## config.mk

```make
export PLATFORM = asap7
export DESIGN_NAME = step_sequencer
export DESIGN_NICKNAME = d
export VERILOG_FILES = /design/src/rtl/cpu_pkg.sv /design/src/rtl/step_len_decode.sv /design/src/rtl/step_sequencer.sv
export SDC_FILE = /design/constraint.sdc
export NUM_CORES = 1
export LEC_CHECK = 0
export BUFFER_PORTS_ARGS = -buffer_cell BUFx3_ASAP7_75t_R
export CAP_MARGIN = 20
export CORE_ASPECT_RATIO = 1.1
export CORE_UTILIZATION = 57
export CORNER = TC
export DETAILED_ROUTE_END_ITERATION = 12
export GPL_TIMING_DRIVEN = 0
export HOLD_SLACK_MARGIN = 15.0
export PLACE_DENSITY = 0.81
export SLEW_MARGIN = 20
export SYNTH_ARGS = -nofsm -noshare
export SYNTH_HDL_FRONTEND = slang
export SYNTH_SLANG_ARGS = --single-unit
```

## constraint.sdc

```tcl
# times in ps, capacitances in fF
create_clock -name clock -period 390 [get_ports clock]
set_clock_uncertainty 5 [all_clocks]
set_input_delay 78 -clock clock [delete_from_list [all_inputs] [get_ports clock]]
set_output_delay 78 -clock clock [all_outputs]
set_load 10 [all_outputs]
```

## src/rtl/cpu_pkg.sv

```systemverilog
// Shared Mini SRC definitions: opcodes, control-step indices, sequencer states
// and the opcode-to-final-step lookup used by the sequencer and control decoder.
package cpu_pkg;

  localparam logic [4:0] OP_LD   = 5'b00000;
  localparam logic [4:0] OP_LDI  = 5'b00001;
  localparam logic [4:0] OP_ST   = 5'b00010;
  localparam logic [4:0] OP_ADD  = 5'b00011;
  localparam logic [4:0] OP_SUB  = 5'b00100;
  localparam logic [4:0] OP_AND  = 5'b00101;
  localparam logic [4:0] OP_OR   = 5'b00110;
  localparam logic [4:0] OP_ROR  = 5'b00111;
  localparam logic [4:0] OP_ROL  = 5'b01000;
  localparam logic [4:0] OP_SHR  = 5'b01001;
  localparam logic [4:0] OP_SHRA = 5'b01010;
  localparam logic [4:0] OP_SHL  = 5'b01011;
  localparam logic [4:0] OP_ADDI = 5'b01100;
  localparam logic [4:0] OP_ANDI = 5'b01101;
  localparam logic [4:0] OP_ORI  = 5'b01110;
  localparam logic [4:0] OP_MUL  = 5'b01111;
  localparam logic [4:0] OP_DIV  = 5'b10000;
  localparam logic [4:0] OP_NEG  = 5'b10001;
  localparam logic [4:0] OP_NOT  = 5'b10010;
  localparam logic [4:0] OP_BR   = 5'b10011;
  localparam logic [4:0] OP_JR   = 5'b10100;
  localparam logic [4:0] OP_JAL  = 5'b10101;
  localparam logic [4:0] OP_IN   = 5'b10110;
  localparam logic [4:0] OP_OUT  = 5'b10111;
  localparam logic [4:0] OP_MFHI = 5'b11000;
  localparam logic [4:0] OP_MFLO = 5'b11001;
  localparam logic [4:0] OP_NOP  = 5'b11010;
  localparam logic [4:0] OP_HALT = 5'b11011;

  localparam logic [2:0] T0 = 3'd0;
  localparam logic [2:0] T1 = 3'd1;
  localparam logic [2:0] T2 = 3'd2;
  localparam logic [2:0] T3 = 3'd3;
  localparam logic [2:0] T4 = 3'd4;
  localparam logic [2:0] T5 = 3'd5;
  localparam logic [2:0] T6 = 3'd6;
  localparam logic [2:0] T7 = 3'd7;

  typedef enum logic [1:0] {
    S_RST  = 2'd0,
    S_RUN  = 2'd1,
    S_WAIT = 2'd2,
    S_HALT = 2'd3
  } seq_state_t;

  // Undefined opcodes fall into the default and run as a nop.
  function automatic logic [2:0] instr_last_step(input logic [4:0] op);
    logic [2:0] last;
    case (op)
      OP_LD, OP_LDI, OP_ST:                         last = T7;
      OP_ADD, OP_SUB, OP_AND, OP_OR, OP_ROR,
      OP_ROL, OP_SHR, OP_SHRA, OP_SHL:              last = T5;
      OP_ADDI, OP_ANDI, OP_ORI, OP_NEG, OP_NOT:     last = T5;
      OP_MUL, OP_DIV, OP_BR:                        last = T6;
      OP_JAL:                                       last = T4;
      default:                                      last = T3;
    endcase
    return last;
  endfunction

endpackage

```

## src/rtl/step_len_decode.sv

```systemverilog
// Combinational opcode -> final control step lookup, plus halt-opcode flag.
module step_len_decode
  import cpu_pkg::*;
(
  input  logic [4:0] opcode,
  output logic [2:0] last_step,
  output logic       is_halt
);

  assign last_step = instr_last_step(opcode);
  assign is_halt   = (opcode == OP_HALT);

endmodule

```

## src/rtl/step_sequencer.sv

```systemverilog
// Mini SRC control-step generator: one-hot T0-T7, memory-ready stall, halt/stop.
// Optional macro STEP_SINGLE_STEP_EN adds step_req for edge-triggered single stepping.
module step_sequencer
  import cpu_pkg::*;
#(
  parameter int NSTEPS = 8
) (
  input  logic              clock,
  input  logic              reset,
  input  logic              stop,
  input  logic [4:0]        opcode,
  input  logic              mem_ready,
`ifdef STEP_SINGLE_STEP_EN
  input  logic              step_req,
`endif
  output logic [NSTEPS-1:0] step,
  output logic              run,
  output logic              instr_done,
  output logic              halted
);

  seq_state_t        state_q, state_d;
  logic [2:0]        idx_q, idx_d;
  logic [2:0]        last_q, last_nx, len_dec;
  logic              halt_op_q, halt_dec;
  logic              stop_pend_q;
  logic              load_len;
  logic              adv;
  logic              at_final;

  logic [NSTEPS-1:0] step_d;
  logic              run_d, done_d, halted_d;
  logic [NSTEPS-1:0] step_q;
  logic              run_q, done_q, halted_q;

  step_len_decode u_len (
    .opcode    (opcode),
    .last_step (len_dec),
    .is_halt   (halt_dec)
  );

`ifdef STEP_SINGLE_STEP_EN
  logic req_prev_q;

  always_ff @(posedge clock or negedge reset) begin
    if (!reset) begin
      req_prev_q <= 1'b0;
    end else begin
      req_prev_q <= step_req;
    end
  end

  assign adv = step_req & ~req_prev_q;
`else
  assign adv = 1'b1;
`endif

  // Step index is binary; last_q is only meaningful from T3 onward and always >= T3,
  // so it can never match T0-T2 of the following instruction.
  assign at_final = (idx_q == last_q);

  // State register
  always_ff @(posedge clock or negedge reset) begin
    if (!reset) begin
      state_q     <= S_RST;
      idx_q       <= T0;
      last_q      <= T7;
      halt_op_q   <= 1'b0;
      stop_pend_q <= 1'b0;
    end else begin
      state_q <= state_d;
      idx_q   <= idx_d;
      if (load_len) begin
        last_q    <= len_dec;
        halt_op_q <= halt_dec;
      end
      if (stop && (state_q != S_HALT)) begin
        stop_pend_q <= 1'b1;
      end
    end
  end

  // Next-state logic. The length class is sampled on the edge that enters T3 so
  // that instr_done can already be registered for a three-step instruction.
  always_comb begin
    state_d  = state_q;
    idx_d    = idx_q;
    load_len = 1'b0;
    case (state_q)
      S_RST: begin
        state_d = S_RUN;
        idx_d   = T0;
      end
      S_RUN: begin
        if (adv) begin
          if (at_final) begin
            // A stop arriving on the final edge still wins over the next T0.
            if (halt_op_q || stop_pend_q || stop) begin
              state_d = S_HALT;
            end else begin
              idx_d = T0;
            end
          end else if (idx_q == T1) begin
            if (mem_ready) begin
              idx_d = T2;
            end else begin
              state_d = S_WAIT;
            end
          end else begin
            idx_d    = idx_q + 3'd1;
            load_len = (idx_q == T2);
          end
        end
      end
      S_WAIT: begin
        if (mem_ready) begin
          state_d = S_RUN;
          idx_d   = T2;
        end
      end
      S_HALT: begin
        state_d = S_HALT;
      end
      default: begin
        state_d = S_RST;
        idx_d   = T0;
      end
    endcase
  end

  // Output logic: computed from the next state so every output is a flop.
  always_comb begin
    last_nx  = load_len ? len_dec : last_q;
    run_d    = (state_d == S_RUN) || (state_d == S_WAIT);
    halted_d = (state_d == S_HALT);
    done_d   = (state_d == S_RUN) && (idx_d == last_nx);
    step_d   = '0;
    for (int i = 0; i < NSTEPS; i++) begin
      step_d[i] = run_d && (idx_d == i[2:0]);
    end
  end

  always_ff @(posedge clock or negedge reset) begin
    if (!reset) begin
      step_q   <= '0;
      run_q    <= 1'b0;
      done_q   <= 1'b0;
      halted_q <= 1'b0;
    end else begin
      step_q   <= step_d;
      run_q    <= run_d;
      done_q   <= done_d;
      halted_q <= halted_d;
    end
  end

  assign step       = step_q;
  assign run        = run_q;
  assign instr_done = done_q;
  assign halted     = halted_q;

endmodule

```

==> results of run 1 <==
state kept, by name, indices dropped and copies added (netlist names):
| name | count |
|---|---|
| step | 8 |
| idx_q | 3 |
| last_q | 3 |
| state_q | 2 |
| halt_op_q | 1 |
| halted | 1 |
| instr_done | 1 |
| run | 1 |
| stop_pend_q | 1 |
metal layers:
metal / track usage, % / up-vias
M1: - / 481
M2: 13.5 / 637
M3: 14.5 / 54
M4: 1.63 / 14
M5: 2.99 / 0
M6: 0 / 0
M7: 0 / -
kinds of logic after synthesis:
family	Yosys count	share of synthesized area, %
flip-flops	21	43.3
other	1	0.238
buffers and inverters	32	8.97
AND/OR/NAND/NOR	46	25.5
XOR/XNOR	7	6.35
AO/OA/AOI/OAI	25	15.6
power groups by stage:
stage                     Clock, mW  Sequential [mW]  Combinational [mW]
after detailed placement          0           0.0895               0.188
after floorplan                   0           0.0874               0.165
after global placement            0           0.0892               0.185
final                        0.0304           0.0873               0.188
after CTS                    0.0307           0.0874               0.188
after global routing         0.0327           0.0884               0.196
worst max-delay path, cell delays in order, from the launching register on:
cell         delay (ps)
DFFASRHQNx1          87
XOR2x2               39
OR3x1                30
BUFx6f               24
OA211x2              43
NOR3x2               24
XNOR2x1              28
AND5x2               41
final cells by class:
cell class                 instances  area, µm²
clock inverter                     1     0.0875
clock buffer                       3      0.219
inverter                          30       1.36
multi-input combinational         78       8.72
sequential                        21       7.96
tie                               21      0.919
timing repair buffer              19       1.66
tap                               42       1.22
buffer                             2      0.292
fill                             177       7.87
synth_stat cells (all sizes together):
cell type | instances | area [µm²]
AND2 | 16 | 1.40
NOR3 | 2 | 0.452
TIEHI | 1 | 0.0437
OA211 | 3 | 0.350
BUF | 2 | 0.292
OA31 | 2 | 0.437
AND4 | 2 | 0.204
NOR2 | 6 | 0.525
XNOR2 | 3 | 0.496
OR2 | 1 | 0.117
AND3 | 4 | 0.350
DFFASRHQN | 21 | 7.96
INV | 30 | 1.36
AO21 | 10 | 0.889
OR3 | 4 | 0.350
OA22 | 3 | 0.437
AO32 | 2 | 0.233
AND5 | 3 | 0.525
NAND2 | 8 | 0.758
OAI21 | 1 | 0.117
OA21 | 4 | 0.408
XOR2 | 4 | 0.671
how the worst min path moves through the flow:
stage	slack [ps]	from	end
2_1_floorplan	46	reset	last_q[0]
3_3_place_gp	51	stop_pend_q	stop_pend_q
3_5_place_dp	52	stop_pend_q	stop_pend_q
4_1_cts	20	reset	step[6]
5_1_grt	17	reset	step[6]
6_report	18	reset	step[6]
==> summary.txt, run 1 <==
Routing
  – DRT Pass-1 Iters: 2
  – M2 Wirelength: 101 µm
  – Top Layer Used: M5
  – DRC violations left: 0
  – DR iter-0 viols: 14
  – M3 WL: 150 µm
  – Via-to-Cell Ratio: 5.47
  – Vias: approximately 1200
  – Total Routed Length: between 200 and 300 µm
  – DR WL M4: 20 µm
  – WL per Instance: 1.31 µm
  – Antenna-violating nets left: 0

Die
  – Core area: 30.3 µm²
  – I/O pins: 20
  – Cell Rows: 21
  – Die Wd: 7.41 µm
  – Die H: 7.95 µm
  – Initial Utilization: 60.6%
  – Die ar.: 58.9 µm²

Clock tree
  – H-tree depth: 1
  – Post-CTS Resized: 0
  – Clock Latency Late Sink: 49 ps
  – Postcts setup bufs: 0
  – Clk slew on worst S/H paths: 40 ps
  – Root buffer cell: BUFx2
  – CTS tree: built
  – Sink Count: 21
  – CTS Buf Count: 3
  – Hold buffer count at cts: 0
  – CTS Buffer Depth: 2

Setup path
  – WS Path Type: reg -> reg
  – Reg2reg start: idx_q[1]
  – Reg2reg end: instr_done
  – Worst endpoint required time: 422 ps
  – Max FO, Critical Path: 10
  – Crit start category: register
  – Worst Setup SP: idx_q[1]
  – Critical Path AT: 368 ps
  – CP endpoint kind: register
  – Crit path to: instr_done
  – Worst R2R Path Depth: 7
  – Worst reg-to-reg setup slack: 54 ps

Global routing
  – Vias in the first global route: about 1200
  – GRT Util Overall: under 10%
  – First-pass GRT wire length: 513 µm
  – Largest net degree at the start of global routing: 22
  – Grt total ovfl: 0

Timing
  – Setup-failing EPs final: 0
  – Slew @ Worst Pin: 67.3 ps
  – Final Hold Violating Endpoints: 0
  – Unrepaired setup endpoints after global routing: false
  – Final worst slack: 54.0 ps
  – Relative slew slack: 79.0%
  – Setup TNS: 0 ps
  – Worst hold slack: 18.1 ps
  – FMAX: slightly below 3000 MHz
  – Final Max Slew Viols: 0
  – Final period utilization: approximately 86%
  – Final Critical Period: 336 ps

Final layout
  – Final Instance Area: 22.4 µm²
  – Layout area overhead: 22.1%
  – Final #Nets: 185
  – Most common cell after layout, fill and taps aside: INVx1
  – Layout Cells excl Fill: approximately 220
  – Commonest cells after routing, fill and taps aside: INVx1 (28), DFFASRHQNx1 (21), TIEHIx1 (21), BUFx3 (19), AND2x2 (16)
  – ANT cells: 0
  – Final core occ: 74.0%
  – Layout cell share with drive strength beyond 1: 36.6%

Pwr
  – Comb power frac: 61.5%
  – Pwr Total: 305 µW
  – Peak supply drop: between 8 and 9 mV
  – Switching Fraction: 44.0%
  – Register share of total power: 28.6%
  – Clock network fraction of total power: 10.0%
  – Int Pwr: ~170 µW
  – P_leak: 16.5 nW
  – Pwr Density: 13600 nW/µm²
  – Net Sw Power: approximately 130 µW

Synth
  – Gate Count Post-Synth: approximately 130
  – Yosys warnings: 1
  – Seq/Total Area, Yosys: a little over two fifths
  – Distinct cells, synth: 30
  – Avg Inst Size Synth: 0.139 µm²
  – Yosys reg bits: 21
  – Cell area after synthesis: 18.4 µm²

Placed design
  – HPWL Detailed: 230 µm
  – PortBufs: 19
  – Placed cell count: between 200 and 250
  – Placed instance area: 22.1 µm²
  – Placer Congestion: 0.493
  – Pre-CTS WS: 56.7 ps

Job
  – MaxCap Viol Count: 0

Worst hold path
  – Hold crit path type: in -> async

Outcome
  – Status: complete, no violations
Note: power is estimated with default switching activity, not from simulation.
==> run 2: changes to the inputs <==
- CELL_PAD_IN_SITES_DETAIL_PLACEMENT: default -> 0
- CELL_PAD_IN_SITES_GLOBAL_PLACEMENT: default -> 1
- CORE_UTILIZATION: 57 -> 45
- PLACE_DENSITY: 0.81 -> 0.8
- TNS_END_PERCENT: default -> 1
==> summary.txt, run 2 (same netlist as run 1, synthesis figures left out) <==
Outcome
  – Status: complete, no violations

Timing
  – FMAX: 2990 MHz (+0.34%)
  – Final worst slack: 55.1 ps (+1.13 ps)
  – Final period utilization: 85.9% (-0.29 points)
  – Slew @ Worst Pin: 72.2 ps (+4.95 ps)
  – Final Max Slew Viols: 0 (unchanged)
  – Unrepaired setup endpoints after global routing: false
  – Relative slew slack: 77.4% (-1.5 points)
  – Setup TNS: 0 ps (unchanged)
  – Final Critical Period: 335 ps (-1.13 ps)
  – Final Hold Violating Endpoints: 0 (unchanged)
  – Setup-failing EPs final: 0 (unchanged)

Routing
  – Via-to-Cell Ratio: 5.36 (-2.0%)
  – DRT Pass-1 Iters: 3 (+1)
  – DRC violations left: 0 (unchanged)
  – DR iter-0 viols: 25 (+11)
  – M2 Wirelength: 108 µm (+6.9%)
  – Antenna-violating nets left: 0 (unchanged)
  – M3 WL: 155 µm (+3.3%)
  – DR WL M4: 16 µm (-20%)
  – WL per Instance: 1.32 µm (+0.38%)
  – Vias: 1195 (+0.76%)
  – Total Routed Length: 294 µm (+3.2%)

Die
  – Die ar.: 70.4 µm² (+19%)
  – Die H: 8.70 µm (+9.4%)
  – Cell Rows: 24 (+14%)
  – Initial Utilization: 46.9% (-14 points)
  – Core area: 39.2 µm² (+29%)
  – Die Wd: 8.09 µm (+9.2%)
  – I/O pins: 20 (unchanged)

Clock tree
  – Sink Count: 21 (unchanged)
  – Hold buffer count at cts: 0 (unchanged)
  – CTS Buffer Depth: 2 (unchanged)
  – Root buffer cell: BUFx2
  – H-tree depth: 1 (unchanged)
  – Postcts setup bufs: 0 (unchanged)
  – CTS Buf Count: 3 (unchanged)
  – CTS tree: built
  – Clk slew on worst S/H paths: 39 ps (about the same)
  – Clock Latency Late Sink: 48 ps (about the same)
  – Post-CTS Resized: 0 (unchanged)

Pwr
  – Comb power frac: 61.5% (about the same)
  – Int Pwr: 171 µW (about the same)
  – Switching Fraction: 43.8% (-0.29 points)
  – Pwr Density: 13400 nW/µm² (-1.3%)
  – P_leak: 16.5 nW (unchanged)
  – Clock network fraction of total power: 9.8% (-0.2 points)
  – Net Sw Power: 133 µW (-1.2%)
  – Register share of total power: 28.7% (about the same)
  – Peak supply drop: 2.83 mV (-68%)

Setup path
  – Critical Path AT: 362 ps (-6 ps)
  – Crit start category: register
  – Max FO, Critical Path: 10 (unchanged)
  – Crit-path cells: XOR2x2 > OR3x1 > BUFx6f > OA211x2 > NOR3x2 > XNOR2x1 > AND5x2
  – Worst Setup SP: idx_q[1]
  – Worst endpoint required time: 417 ps (-4 ps)
  – Max stage delay cell, worst path: DFFASRHQNx1
  – Reg2reg start: idx_q[1]
  – CP endpoint kind: register
  – Buf+Inv Stages, Crit Path: 1 (unchanged)
  – WS Path Type: reg -> reg
  – Critical path's top delay family: simple AND/OR/NAND/NOR gates
  – Largest stage delay, worst path: 85 ps (about the same)

Placed design
  – Placed cell count: 219 (+2.8%)
  – HPWL Detailed: 243 µm (+5.6%)
  – Placer Congestion: 0.502 (+1.7%)
  – Pre-CTS WS: 57.8 ps (+1.07 ps)
  – PortBufs: 19 (unchanged)

Global routing
  – Largest net degree at the start of global routing: 22 (unchanged)
  – Vias in the first global route: 1192 (-0.17%)
  – Grt total ovfl: 0 (unchanged)
  – First-pass GRT wire length: 508 µm (-0.97%)
  – GRT Util Overall: 5.61% (-1.1 points)

Final layout
  – Number of flip-flops in the largest register: 8 (unchanged)
  – Most common cell after layout, fill and taps aside: INVx1
  – Layout cell share with drive strength beyond 1: 36.6% (unchanged)
  – Commonest cells after routing, fill and taps aside: INVx1 (28), DFFASRHQNx1 (21), TIEHIx1 (21), BUFx3 (19), AND2x2 (16)
  – ANT cells: 0 (unchanged)
  – # fillers: 232 (+31%)
  – Layout area overhead: 23.1%
  – Layout Cells excl Fill: 223 (+2.8%)
  – Final #Nets: 185 (unchanged)

Job
  – MaxCap Viol Count: 0 (unchanged)

Worst hold path
  – Hold crit path type: in -> async
run 2: per-layer routing:
| layer | vias to the layer above | part of all wire (%) | track usage (%) |
|---|---|---|---|
| M7 | - | 0 | 0 |
| M6 | 0 | 0 | 0 |
| M5 | 0 | 4.8 | 2.80 |
| M4 | 15 | 5.4 | 1.69 |
| M3 | 43 | 53 | 11.9 |
| M2 | 656 | 37 | 10.9 |
| M1 | 481 | - | - |
run 2: worst paths after layout:
path / cells after the start / to / slack (ps)
max in group asynchronous: 1 / last_q[2] / 312
min in group clock: 1 / stop_pend_q / 48
worst min-delay path: 1 / state_q[0] / 18
worst max-delay path: 7 / instr_done / 55
worst min register to register: 1 / stop_pend_q / 48
worst max register to register: 7 / instr_done / 55
run 2: worst register-to-register path, stage by stage, from the launching register on:
cell and delay (ps):
DFFASRHQNx1 85, XOR2x2 39, OR3x1 30, BUFx6f 24
OA211x2 43, NOR3x2 23, XNOR2x1 29, AND5x2 42
run 2: cell type report:
cell class,count,area (µm²),share of cell area (%)
multi-input cells,78,8.72,38.6
flip-flops and latches,21,7.96,35.2
repair buffers,19,1.66,7.35
well taps,48,1.40,6.19
inverters,30,1.36,6.00
tie cells,21,0.919,4.06
plain buffers,2,0.292,1.29
clock buffers,3,0.219,0.967
clock inverters,1,0.0875,0.387
run 2: per-stage QoR:
stage / instance area (µm²) / hold WS (ps) / total power, mW / utilization (%)
6_report: 22.6 / 17.9 / 0.304 / 57.7
5_1_grt: 22.6 / 16.8 / 0.317 / 57.7
4_1_cts: 22.6 / 19.5 / 0.306 / 57.7
3_5_place_dp: 22.3 / 50.6 / 0.277 / 56.9
3_3_place_gp: 22.3 / 50.5 / 0.276 / 56.9
2_1_floorplan: 19.2 / 46.3 / 0.253 / -
run 2: power by group through the flow:
stage / Sequential [mW] / Clock (mW) / Combinational [mW]
2_1_floorplan: 0.0874 / 0 / 0.165
3_3_place_gp: 0.0892 / 0 / 0.186
3_5_place_dp: 0.0896 / 0 / 0.187
4_1_cts: 0.0875 / 0.0305 / 0.188
5_1_grt: 0.0886 / 0.0328 / 0.195
6_report: 0.0872 / 0.0297 / 0.187
==> run 3: changes to the inputs <==
- CORE_UTILIZATION: 45 -> 40
- GPL_TIMING_DRIVEN: 0 -> default
- PLACE_DENSITY: 0.8 -> 0.72
==> summary.txt, run 3 (same netlist as run 1, synthesis figures left out) <==
Outcome
  – Status: complete, no violations

Global routing
  – GRT Util Overall: 5.08% (-0.52 points)
  – Largest net degree at the start of global routing: 22 (unchanged)
  – Grt total ovfl: 0 (unchanged)
  – Vias in the first global route: 1155 (-3.1%)
  – First-pass GRT wire length: 494 µm (-2.8%)

Pwr
  – Pwr Total: 298 µW (-1.9%)
  – Pwr Density: 13200 nW/µm² (-1.5%)
  – Peak supply drop: 2.73 mV (-3.6%)
  – P_leak: 16.1 nW (-2.7%)

Die
  – Core area: 45.1 µm² (+15%)
  – I/O pins: 20 (unchanged)
  – Die Wd: 8.46 µm (+4.6%)
  – Initial Utilization: 40.7% (-6.2 points)
  – Die H: 9.11 µm (+4.7%)
  – Cell Rows: 26 (+8.3%)
  – Die ar.: 77.1 µm² (+9.4%)

Routing
  – Vias: 1213 (+1.5%)
  – Via-to-Cell Ratio: 5.37 (+0.16%)
  – DR iter-0 viols: 2 (-92%)
  – Total Routed Length: 291 µm (-1.0%)
  – M3 WL: 150 µm (-3.2%)
  – DRT Pass-1 Iters: 2 (-1)
  – DRC violations left: 0 (unchanged)
  – Antenna-violating nets left: 0 (unchanged)
  – WL per Instance: 1.29 µm (-2.3%)
  – DR WL M4: 18 µm (+13%)
  – M2 Wirelength: 112 µm (+3.7%)

Placed design
  – PortBufs: 19 (unchanged)
  – Placed cell count: 222 (+1.4%)
  – Placer Congestion: 0.479 (-4.5%)
  – HPWL Detailed: 238 µm (-2.1%)

Timing
  – Final Critical Period: 359 ps (+24.4 ps)
  – Relative slew slack: 71.4% (-6.0 points)
  – Final Hold Violating Endpoints: 0 (unchanged)
  – Final Max Slew Viols: 0 (unchanged)
  – Unrepaired setup endpoints after global routing: false
  – Worst hold slack: 19.4 ps (+1.49 ps)
  – Final period utilization: 92.1% (+6.3 points)
  – Setup-failing EPs final: 0 (unchanged)
  – FMAX: 2780 MHz (-6.8%)
  – Slew @ Worst Pin: 91.5 ps (+19.3 ps)
  – Setup TNS: 0 ps (unchanged)

Setup path
  – Critical Path AT: 387 ps (+25 ps)
  – Worst endpoint required time: 418 ps (about the same)
  – WS Path Type: reg -> reg
  – Crit start category: register
  – Max FO, Critical Path: 10 (unchanged)
  – CP endpoint kind: register

Clock tree
  – CTS Buffer Depth: 2 (unchanged)
  – Postcts setup bufs: 0 (unchanged)
  – Hold buffer count at cts: 0 (unchanged)
  – Clock Latency Late Sink: 49 ps (about the same)
  – CTS Buf Count: 3 (unchanged)
  – Sink Count: 21 (unchanged)
  – Post-CTS Resized: 0 (unchanged)
  – Clk slew on worst S/H paths: 42 ps (+2 ps)
  – Root buffer cell: BUFx2
  – CTS tree: built
  – H-tree depth: 1 (unchanged)

Final layout
  – Commonest cells after routing, fill and taps aside: INVx1 (28), DFFASRHQNx1 (21), TIEHIx1 (21), BUFx3 (20), AND2x2 (16)
  – Layout Cells excl Fill: 226 (+1.3%)
  – Final core occ: 49.9% (-7.8 points)
  – Final #Nets: 184 (-0.54%)
  – Layout area overhead: 22.6%
  – Most common cell after layout, fill and taps aside: INVx1
  – ANT cells: 0 (unchanged)
  – Layout cell share with drive strength beyond 1: 36.2% (-0.36 points)
  – Number of flip-flops in the largest register: 8 (unchanged)

Worst hold path
  – Hold crit path type: in -> async

Job
  – MaxCap Viol Count: 0 (unchanged)
[run 3: power by group]
group          internal (mW)  total (mW)  switching [mW]
logic                 0.0827       0.180          0.0968
clock network        0.00927      0.0308          0.0216
registers             0.0731      0.0878          0.0147
[run 3: layout make-up]
class / count / area (µm²)
clock buffer: 3 / 0.219
tie: 21 / 0.919
clock inverter: 1 / 0.0875
timing repair buffer: 20 / 1.75
multi-input combinational: 78 / 8.72
sequential: 21 / 7.96
tap: 52 / 1.52
fill: 254 / 22.6
inverter: 30 / 1.36
[run 3: final timing paths]
check | slack (ps) | to | start | depth (start not counted)
max | 31 | instr_done | idx_q[1] | 6
min | 19 | halted | reset | 1
max reg2reg | 31 | instr_done | idx_q[1] | 6
min reg2reg | 49 | stop_pend_q | stop_pend_q | 1
max in group asynchronous | 315 | last_q[1] | reset | 1
min in group clock | 47 | stop_pend_q | stop | 4
[run 3: through the flow]
| step | worst slack (ps) | area [µm²] |
|---|---|---|
| 2_1_floorplan | 72.2 | 19.2 |
| 3_3_place_gp | 43.5 | 22.2 |
| 3_5_place_dp | 36.5 | 22.2 |
| 4_1_cts | 32.9 | 22.5 |
| 5_1_grt | 21.7 | 22.5 |
| 6_report | 30.7 | 22.5 |
[run 3: worst max-delay path, stage by stage (launching register included)]
cell	delay, ps
DFFASRHQNx1	86
XOR2x2	39
OR3x1	58
OA211x2	63
NOR3x2	22
XNOR2x1	28
AND5x2	41
[run 3: routing by layer]
layer / global-route usage [%] / vias to the layer above / part of all wire [%]
M1: - / 481 / -
M2: 10.8 / 676 / 38
M3: 10.7 / 47 / 52
M4: 1.44 / 9 / 6.2
M5: 1.70 / 0 / 3.1
M6: 0 / 0 / 0
M7: 0 / - / 0
